File: config.mk
export PLATFORM = ihp-sg13g2
export DESIGN_NAME = dm_access_ctrl
export DESIGN_NICKNAME = d
export VERILOG_FILES = /design/src/rtl/dm_access_ctrl.sv
export SDC_FILE = /design/constraint.sdc
export NUM_CORES = 1
export LEC_CHECK = 0
export ABC_AREA = 1
export BUFFER_PORTS_ARGS = -buffer_cell sg13g2_buf_2
export CORE_MARGIN = 24
export CORE_UTILIZATION = 56
export CTS_CLUSTER_DIAMETER = 120
export CTS_CLUSTER_SIZE = 4
export DETAILED_ROUTE_END_ITERATION = 16
export HOLD_SLACK_MARGIN = 0.12
export PLACE_DENSITY = 0.84
export REMOVE_ABC_BUFFERS = 1
export SETUP_SLACK_MARGIN = 0.2
export SYNTH_ARGS = -nofsm -noshare
export SYNTH_HDL_FRONTEND = slang
export SYNTH_SLANG_ARGS = --single-unit
File: constraint.sdc
create_clock -name clk -period 4.87 [get_ports clk]
set_input_delay 0.974 -clock clk [delete_from_list [all_inputs] [get_ports clk]]
set_output_delay 0.974 -clock clk [all_outputs]
set_load 0.01 [all_outputs]
File: src/rtl/dm_access_ctrl.sv
// dm_access_ctrl: arbitrated access controller for data-memory port 1.
// Shares one word-wide port between the CPU MEM stage and the debug/loader
// requester (round-robin). It performs RISC-V load extension and does
// read-modify-write for byte and halfword stores. It also rejects
// out-of-range addresses and undefined widths.
// Optional feature macro: DM_CTRL_MISALIGN_TRAP_EN. When it is defined,
// misaligned halfword and word accesses are flagged as errors. When it is
// undefined, the low address bits are ignored and the access is aligned.
module dm_access_ctrl #(
  parameter logic [15:0] ADDR_LIMIT = 16'h3000
) (
  input  logic        clk,
  input  logic        rst,
  input  logic        cpu_req,
  input  logic        cpu_we,
  input  logic [2:0]  cpu_funct3,
  input  logic [15:0] cpu_addr,
  input  logic [31:0] cpu_wdata,
  output logic        cpu_gnt,
  output logic        cpu_done,
  output logic [31:0] cpu_rdata,
  output logic        cpu_err,
  input  logic        dbg_req,
  input  logic        dbg_we,
  input  logic [15:0] dbg_addr,
  input  logic [31:0] dbg_wdata,
  output logic        dbg_gnt,
  output logic        dbg_done,
  output logic [31:0] dbg_rdata,
  output logic        dbg_err,
  output logic [15:0] dm_add,
  output logic [31:0] dm_wdata,
  output logic        dm_we,
  input  logic [31:0] dm_rdata,
  input  logic        dm_error
);

  typedef enum logic [1:0] {
    S_IDLE,
    S_RD,
    S_WR,
    S_RESP
  } state_t;

  typedef enum logic {
    OWN_CPU = 1'b0,
    OWN_DBG = 1'b1
  } owner_t;

  state_t      state_q, state_d;
  owner_t      last_q, last_d;
  owner_t      owner_q, owner_d;
  logic        we_q, we_d;
  logic [2:0]  funct3_q, funct3_d;
  logic [15:0] addr_q, addr_d;
  logic [31:0] wdata_q, wdata_d;   // store data, later the merged RMW word
  logic [31:0] rdata_q, rdata_d;
  logic        err_q, err_d;

  // Selected requester and its request fields
  logic        sel_valid;
  owner_t      sel_owner;
  logic        req_we;
  logic [2:0]  req_funct3;
  logic [15:0] req_addr;
  logic [31:0] req_wdata;
  logic        req_illegal;
  logic        f3_ok;
  logic        misalign;

  logic [15:0] word_addr;
  logic [7:0]  rd_byte;
  logic [15:0] rd_half;
  logic [31:0] load_val;
  logic [31:0] merged;

  assign word_addr = {addr_q[15:2], 2'b00};

  // Round-robin pick: on a tie, serve whoever was not served last
  always_comb begin
    sel_valid = cpu_req | dbg_req;
    sel_owner = OWN_CPU;
    if (cpu_req && dbg_req) begin
      sel_owner = (last_q == OWN_DBG) ? OWN_CPU : OWN_DBG;
    end else if (dbg_req) begin
      sel_owner = OWN_DBG;
    end
    if (sel_owner == OWN_DBG) begin
      req_we     = dbg_we;
      req_funct3 = 3'b010;
      req_addr   = dbg_addr;
      req_wdata  = dbg_wdata;
    end else begin
      req_we     = cpu_we;
      req_funct3 = cpu_funct3;
      req_addr   = cpu_addr;
      req_wdata  = cpu_wdata;
    end
  end

  // Legality of the selected request: width code, range, optional alignment
  always_comb begin
    unique case (req_funct3)
      3'b000, 3'b001, 3'b010: f3_ok = 1'b1;
      3'b100, 3'b101:         f3_ok = ~req_we;  // no unsigned stores
      default:                f3_ok = 1'b0;
    endcase
`ifdef DM_CTRL_MISALIGN_TRAP_EN
    misalign = ((req_funct3[1:0] == 2'b01) && req_addr[0]) ||
               ((req_funct3[1:0] == 2'b10) && (req_addr[1:0] != 2'b00));
`else
    misalign = 1'b0;
`endif
    req_illegal = ~f3_ok | (req_addr >= ADDR_LIMIT) | misalign;
  end

  // Lane extraction and extension for loads, lane merge for sub-word stores
  always_comb begin
    unique case (addr_q[1:0])
      2'b00:   rd_byte = dm_rdata[7:0];
      2'b01:   rd_byte = dm_rdata[15:8];
      2'b10:   rd_byte = dm_rdata[23:16];
      default: rd_byte = dm_rdata[31:24];
    endcase
    rd_half = addr_q[1] ? dm_rdata[31:16] : dm_rdata[15:0];

    unique case (funct3_q)
      3'b000:  load_val = {{24{rd_byte[7]}}, rd_byte};
      3'b100:  load_val = {24'h0, rd_byte};
      3'b001:  load_val = {{16{rd_half[15]}}, rd_half};
      3'b101:  load_val = {16'h0, rd_half};
      default: load_val = dm_rdata;
    endcase

    merged = dm_rdata;
    if (funct3_q[1:0] == 2'b00) begin
      unique case (addr_q[1:0])
        2'b00:   merged[7:0]   = wdata_q[7:0];
        2'b01:   merged[15:8]  = wdata_q[7:0];
        2'b10:   merged[23:16] = wdata_q[7:0];
        default: merged[31:24] = wdata_q[7:0];
      endcase
    end else if (addr_q[1]) begin
      merged[31:16] = wdata_q[15:0];
    end else begin
      merged[15:0] = wdata_q[15:0];
    end
  end

  // Next-state, capture and output decode
  always_comb begin
    state_d   = state_q;
    last_d    = last_q;
    owner_d   = owner_q;
    we_d      = we_q;
    funct3_d  = funct3_q;
    addr_d    = addr_q;
    wdata_d   = wdata_q;
    rdata_d   = rdata_q;
    err_d     = err_q;
    cpu_gnt   = 1'b0;
    dbg_gnt   = 1'b0;
    cpu_done  = 1'b0;
    dbg_done  = 1'b0;
    cpu_rdata = '0;
    dbg_rdata = '0;
    cpu_err   = 1'b0;
    dbg_err   = 1'b0;
    dm_add    = '0;
    dm_wdata  = '0;
    dm_we     = 1'b0;

    unique case (state_q)
      S_IDLE: begin
        // gnt is combinational from req, so it is forced low during reset
        if (sel_valid && !rst) begin
          cpu_gnt  = (sel_owner == OWN_CPU);
          dbg_gnt  = (sel_owner == OWN_DBG);
          owner_d  = sel_owner;
          last_d   = sel_owner;
          we_d     = req_we;
          funct3_d = req_funct3;
          addr_d   = req_addr;
          wdata_d  = req_wdata;
          rdata_d  = '0;
          err_d    = req_illegal;
          if (req_illegal) begin
            state_d = S_RESP;
          end else if (req_we && (req_funct3 == 3'b010)) begin
            state_d = S_WR;
          end else begin
            state_d = S_RD;
          end
        end
      end
      S_RD: begin
        dm_add = word_addr;
        err_d  = err_q | dm_error;
        if (we_q) begin
          wdata_d = merged;
          state_d = S_WR;
        end else begin
          rdata_d = load_val;
          state_d = S_RESP;
        end
      end
      S_WR: begin
        dm_add   = word_addr;
        dm_wdata = wdata_q;
        dm_we    = 1'b1;
        err_d    = err_q | dm_error;
        state_d  = S_RESP;
      end
      S_RESP: begin
        if (owner_q == OWN_CPU) begin
          cpu_done  = 1'b1;
          cpu_rdata = rdata_q;
          cpu_err   = err_q;
        end else begin
          dbg_done  = 1'b1;
          dbg_rdata = rdata_q;
          dbg_err   = err_q;
        end
        state_d = S_IDLE;
      end
      default: state_d = S_IDLE;
    endcase
  end

  // State and transaction registers
  always_ff @(posedge clk or posedge rst) begin
    if (rst) begin
      state_q  <= S_IDLE;
      last_q   <= OWN_DBG;
      owner_q  <= OWN_CPU;
      we_q     <= 1'b0;
      funct3_q <= '0;
      addr_q   <= '0;
      wdata_q  <= '0;
      rdata_q  <= '0;
      err_q    <= 1'b0;
    end else begin
      state_q  <= state_d;
      last_q   <= last_d;
      owner_q  <= owner_d;
      we_q     <= we_d;
      funct3_q <= funct3_d;
      addr_q   <= addr_d;
      wdata_q  <= wdata_d;
      rdata_q  <= rdata_d;
      err_q    <= err_d;
    end
  end

endmodule

==> impl_metrics.prom <==
# TYPE chip_impl_metric gauge
chip_impl_info{name="status",value="finished with violations"} 1
chip_impl_info{name="violations",value="fanout limit"} 1
chip_impl_metric{name="clock_path_buffers",unit=""} 2
chip_impl_metric{name="syn_to_final_growth",unit="%"} 27.2
chip_impl_metric{name="fanout_violations",unit=""} 1
chip_impl_metric{name="route.detailed.vias_per_inst",unit=""} 5.54
chip_impl_metric{name="cp_max_fo",unit=""} 7
chip_impl_metric{name="skew",unit="ns"} 0.00959
chip_impl_metric{name="period_needed",unit="ns"} 2.64
chip_impl_metric{name="dpl-instance-area",unit="sq um"} 13700
chip_impl_info{name="top_signal_layer_used",value="Metal5"} 1
chip_impl_metric{name="cts_post_setup_buffers_inserted",unit=""} 0
chip_impl_metric{name="tapCellCount",unit=""} 0
chip_impl_metric{name="post_synth_design_cell_area",unit="sq um"} 11400
chip_impl_metric{name="fillers",unit=""} 1018
chip_impl_metric{name="power.net_switching",unit="W"} 0.00128
chip_impl_metric{name="post_synthesis_cell_count",unit=""} 969
chip_impl_metric{name="synthDistinctLibCells",unit=""} 25
chip_impl_metric{name="worst_r2r_path_depth",unit=""} 11
chip_impl_info{name="crit_end",value="dm_add[8]"} 1
chip_impl_metric{name="core_area",unit="sq um"} 19900
chip_impl_metric{name="synth.top_cell.area_share",unit=""} 0.382
chip_impl_metric{name="track_usage",unit=""} 0.116
chip_impl_metric{name="route.antenna.remaining_nets",unit=""} 0
chip_impl_metric{name="first_iter_violations",unit=""} 510
chip_impl_info{name="ys.flop_type",value="sg13g2_dfrbpq_1"} 1
chip_impl_metric{name="sink_count_of_the_clock_tree",unit=""} 89
chip_impl_metric{name="post_synth.cell_area_avg",unit="sq um"} 11.8
chip_impl_metric{name="min_path_cells",unit=""} 2
chip_impl_metric{name="gp_congestion",unit=""} 0.589
chip_impl_metric{name="tightest_slew",unit="ns"} 0.475
chip_impl_info{name="cts_root_buf",value="sg13g2_buf_8"} 1
chip_impl_metric{name="placement_rows",unit=""} 37
chip_impl_metric{name="grt_max_degree",unit=""} 17
chip_impl_metric{name="nNetsFinal",unit=""} 1409
chip_impl_metric{name="ys_warn_count",unit=""} 1
chip_impl_metric{name="cts_hold_buf",unit=""} 0
chip_impl_metric{name="static-leakage-power",unit="nW"} 430
chip_impl_info{name="synth_area_leader",value="sg13g2_dfrbpq_1"} 1
chip_impl_info{name="hold_class",value="reg -> reg"} 1
chip_impl_metric{name="period_share",unit=""} 0.543
chip_impl_metric{name="final_layout_size_suffix_gt1_frac",unit=""} 0.226
chip_impl_metric{name="wl_metal2",unit="um"} 15800
chip_impl_metric{name="post_cts_resize_count",unit=""} 0
chip_impl_metric{name="vdd_drop_max",unit="mV"} 2.48
chip_impl_metric{name="cts_made_buffers",unit=""} 17
chip_impl_metric{name="remaining_drc_errors",unit=""} 0
chip_impl_metric{name="achievable-frequency",unit="GHz"} 0.378
chip_impl_metric{name="cap_violations",unit=""} 0
chip_impl_metric{name="latest_clock_arrival_within_the_worst_skew_pair",unit="ns"} 0.30
chip_impl_metric{name="wirelength",unit="um"} 31900
chip_impl_metric{name="hpwlAfterDp",unit="um"} 26900
chip_impl_metric{name="grt_pass1_vias",unit=""} 7158
chip_impl_metric{name="initial_core_util",unit=""} 0.572
chip_impl_metric{name="worst-r2r-setup-slack",unit="ns"} 3.00
chip_impl_metric{name="insertedDiodeCount",unit=""} 0
chip_impl_metric{name="routed-via-count",unit=""} 7068
chip_impl_metric{name="die_w",unit="um"} 191
chip_impl_metric{name="share_seq_of_total_power",unit=""} 0.414
chip_impl_metric{name="global_route.overflow_total",unit=""} 0
chip_impl_metric{name="fin_total_pwr",unit="W"} 0.00380
chip_impl_info{name="worst_r2r_startpoint",value="state_q[0]"} 1
chip_impl_metric{name="detailroute.wirelength.metal4",unit="um"} 1310
chip_impl_metric{name="dr.pass1.iters",unit=""} 5
chip_impl_metric{name="routed-wl-metal3",unit="um"} 14700
chip_impl_info{name="timing.setup.critical_path_class",value="reg -> out"} 1
chip_impl_metric{name="clock_power_share",unit=""} 0.193
chip_impl_metric{name="total_count_of_max_transition_violations_in_the_final_report",unit=""} 0
chip_impl_metric{name="power-per-cell-area",unit="nW/um^2"} 262
chip_impl_metric{name="drt-wirelength-per-cell",unit="um"} 25.0
chip_impl_metric{name="floorplan.die.height",unit="um"} 191
chip_impl_info{name="r2r-end",value="wdata_q[11]"} 1
chip_impl_info{name="critical_path.endpoint_type",value="primary output"} 1
chip_impl_metric{name="top_level_ports",unit=""} 257
chip_impl_info{name="tritoncts_clock_tree",value="done"} 1
chip_impl_metric{name="synth.ff_latch_count",unit=""} 89
chip_impl_metric{name="grt_first_pass_wirelength",unit="um"} 48200
chip_impl_metric{name="clkTransAtPathRegs",unit="ns"} 0.03
chip_impl_info{name="yosys-top-cells-count",value="228 x sg13g2_nand2_1, 174 x sg13g2_nor2_1, 106 x sg13g2_inv_1, 89 x sg13g2_dfrbpq_1, 82 x sg13g2_o21ai_1"} 1
chip_impl_info{name="kind_of_start_point_of_the_critical_path",value="register"} 1
chip_impl_metric{name="die_area",unit="sq um"} 36400
chip_impl_metric{name="synth_sequential_area_ratio",unit=""} 0.382
chip_impl_info{name="rsz0062_at_grt",value="no"} 1
chip_impl_info{name="critPathLaunch",value="state_q[0]"} 1
chip_impl_metric{name="timing.setup.tns",unit="ns"} 0
chip_impl_metric{name="critical_path_required",unit="ns"} 3.90
chip_impl_info{name="ys_top_cells_by_area",value="sg13g2_dfrbpq_1 38%, sg13g2_nand2_1 15%, sg13g2_nor2_1 11%"} 1
chip_impl_metric{name="layout.cell_area.non_filler",unit="sq um"} 14500
chip_impl_metric{name="numPortBuffers",unit=""} 254
chip_impl_metric{name="htree_num_levels",unit=""} 4
chip_impl_info{name="yosysMostFrequentCell",value="sg13g2_nand2_1"} 1
chip_impl_metric{name="number_of_antenna_violations_at_the_first_check_in_global_routing",unit=""} 0
chip_impl_metric{name="max-slew-margin-rel",unit=""} 0.811
chip_impl_metric{name="finalHoldViolCount",unit=""} 0
chip_impl_metric{name="netSwitchingFraction",unit=""} 0.337
chip_impl_metric{name="power.share.combinational",unit=""} 0.393
chip_impl_metric{name="power_report.internal_total",unit="W"} 0.00252
chip_impl_metric{name="worstPathArrival",unit="ns"} 1.67
chip_impl_metric{name="finalSetupViolCount",unit=""} 0
## per-stage QoR
step | setup slack [ns] | hold WS [ns] | util | std cells
2_1_floorplan | 1.33 | 0.266 | - | 910
3_3_place_gp | 2.28 | 0.277 | 0.688 | 1252
3_5_place_dp | 2.24 | 0.280 | 0.688 | 1252
4_1_cts | 2.22 | 0.288 | 0.727 | 1276
5_1_grt | 2.03 | 0.297 | 0.727 | 1276
6_report | 2.23 | 0.291 | 0.727 | 1276
## registers in the layout, indices dropped and copies added, names as in the netlist
| register | flops |
|---|---|
| addr_q | 16 |
| err_q | 1 |
| funct3_q | 3 |
| last_q | 1 |
| owner_q | 1 |
| rdata_q | 32 |
| state_q | 2 |
| wdata_q | 32 |
| we_q | 1 |
## worst min-delay path by stage
stage                      startpoint     endpoint
after floorplan            addr_q[13]   addr_q[13]
after global placement    wdata_q[11]  wdata_q[11]
after detailed placement   addr_q[15]   addr_q[15]
after CTS                  addr_q[15]   addr_q[15]
after global routing       rdata_q[9]   rdata_q[9]
final                      addr_q[15]   addr_q[15]
## cells by family after synthesis
| group | Yosys count | share of synthesized area |
|---|---|---|
| buf+inv | 172 | 0.113 |
| simple gates | 546 | 0.372 |
| other cells | 1 | 0.000637 |
| compound gates | 161 | 0.131 |
| flops | 89 | 0.382 |
## layer usage
| layer | vias up | GRT usage |
|---|---|---|
| Metal5 | - | 0 |
| Metal2 | 3134 | 0.284 |
| Metal3 | 238 | 0.189 |
| Metal1 | 3692 | - |
| Metal4 | 4 | 0.000736 |
## critical path, stage by stage (launching register included)
cell             delay, ns
sg13g2_dfrbpq_1       0.21
sg13g2_inv_1          0.04
sg13g2_nor2_1         0.36
sg13g2_nor2_1         0.25
sg13g2_buf_1          0.16
sg13g2_buf_1          0.14
sg13g2_nor2b_1        0.09
sg13g2_buf_2          0.11
## cell type report
cell class | instances | area, sq um | share of cell area
Tie cell | 2 | 14.5 | 0.00100
Inverter | 112 | 646 | 0.0446
Clock buffer | 17 | 749 | 0.0517
Sequential cell | 89 | 4360 | 0.301
Clock inverter | 7 | 38.1 | 0.00263
Multi-Input combinational cell | 707 | 5740 | 0.396
Timing Repair Buffer | 342 | 2940 | 0.203
## power by group through the flow
stage / combinational [W] / clock (W) / sequential (W)
after global placement: 0.00144 / 0 / 0.00158
after global routing: 0.00168 / 0.000765 / 0.00160
after detailed placement: 0.00147 / 0 / 0.00158
final: 0.00150 / 0.000732 / 0.00157
after floorplan: 0.000894 / 0 / 0.00157
after CTS: 0.00149 / 0.000738 / 0.00157
## cell usage in the layout, fill, tap and decap left out, types with 7 or more instances in the layout
cell,Yosys,final
sg13g2_nor2b_1,27,27
sg13g2_nor3_1,26,26
sg13g2_a21oi_1,69,69
sg13g2_buf_2,18,254
sg13g2_o21ai_1,82,82
sg13g2_buf_1,28,88
sg13g2_buf_16,0,16
sg13g2_dfrbpq_1,89,89
sg13g2_a21o_1,7,7
sg13g2_nand3_1,58,58
sg13g2_nand2_1,228,228
sg13g2_inv_1,106,113
sg13g2_nand2b_1,21,21
sg13g2_nor2_1,174,174
Note: power is estimated with default switching activity, not from simulation.
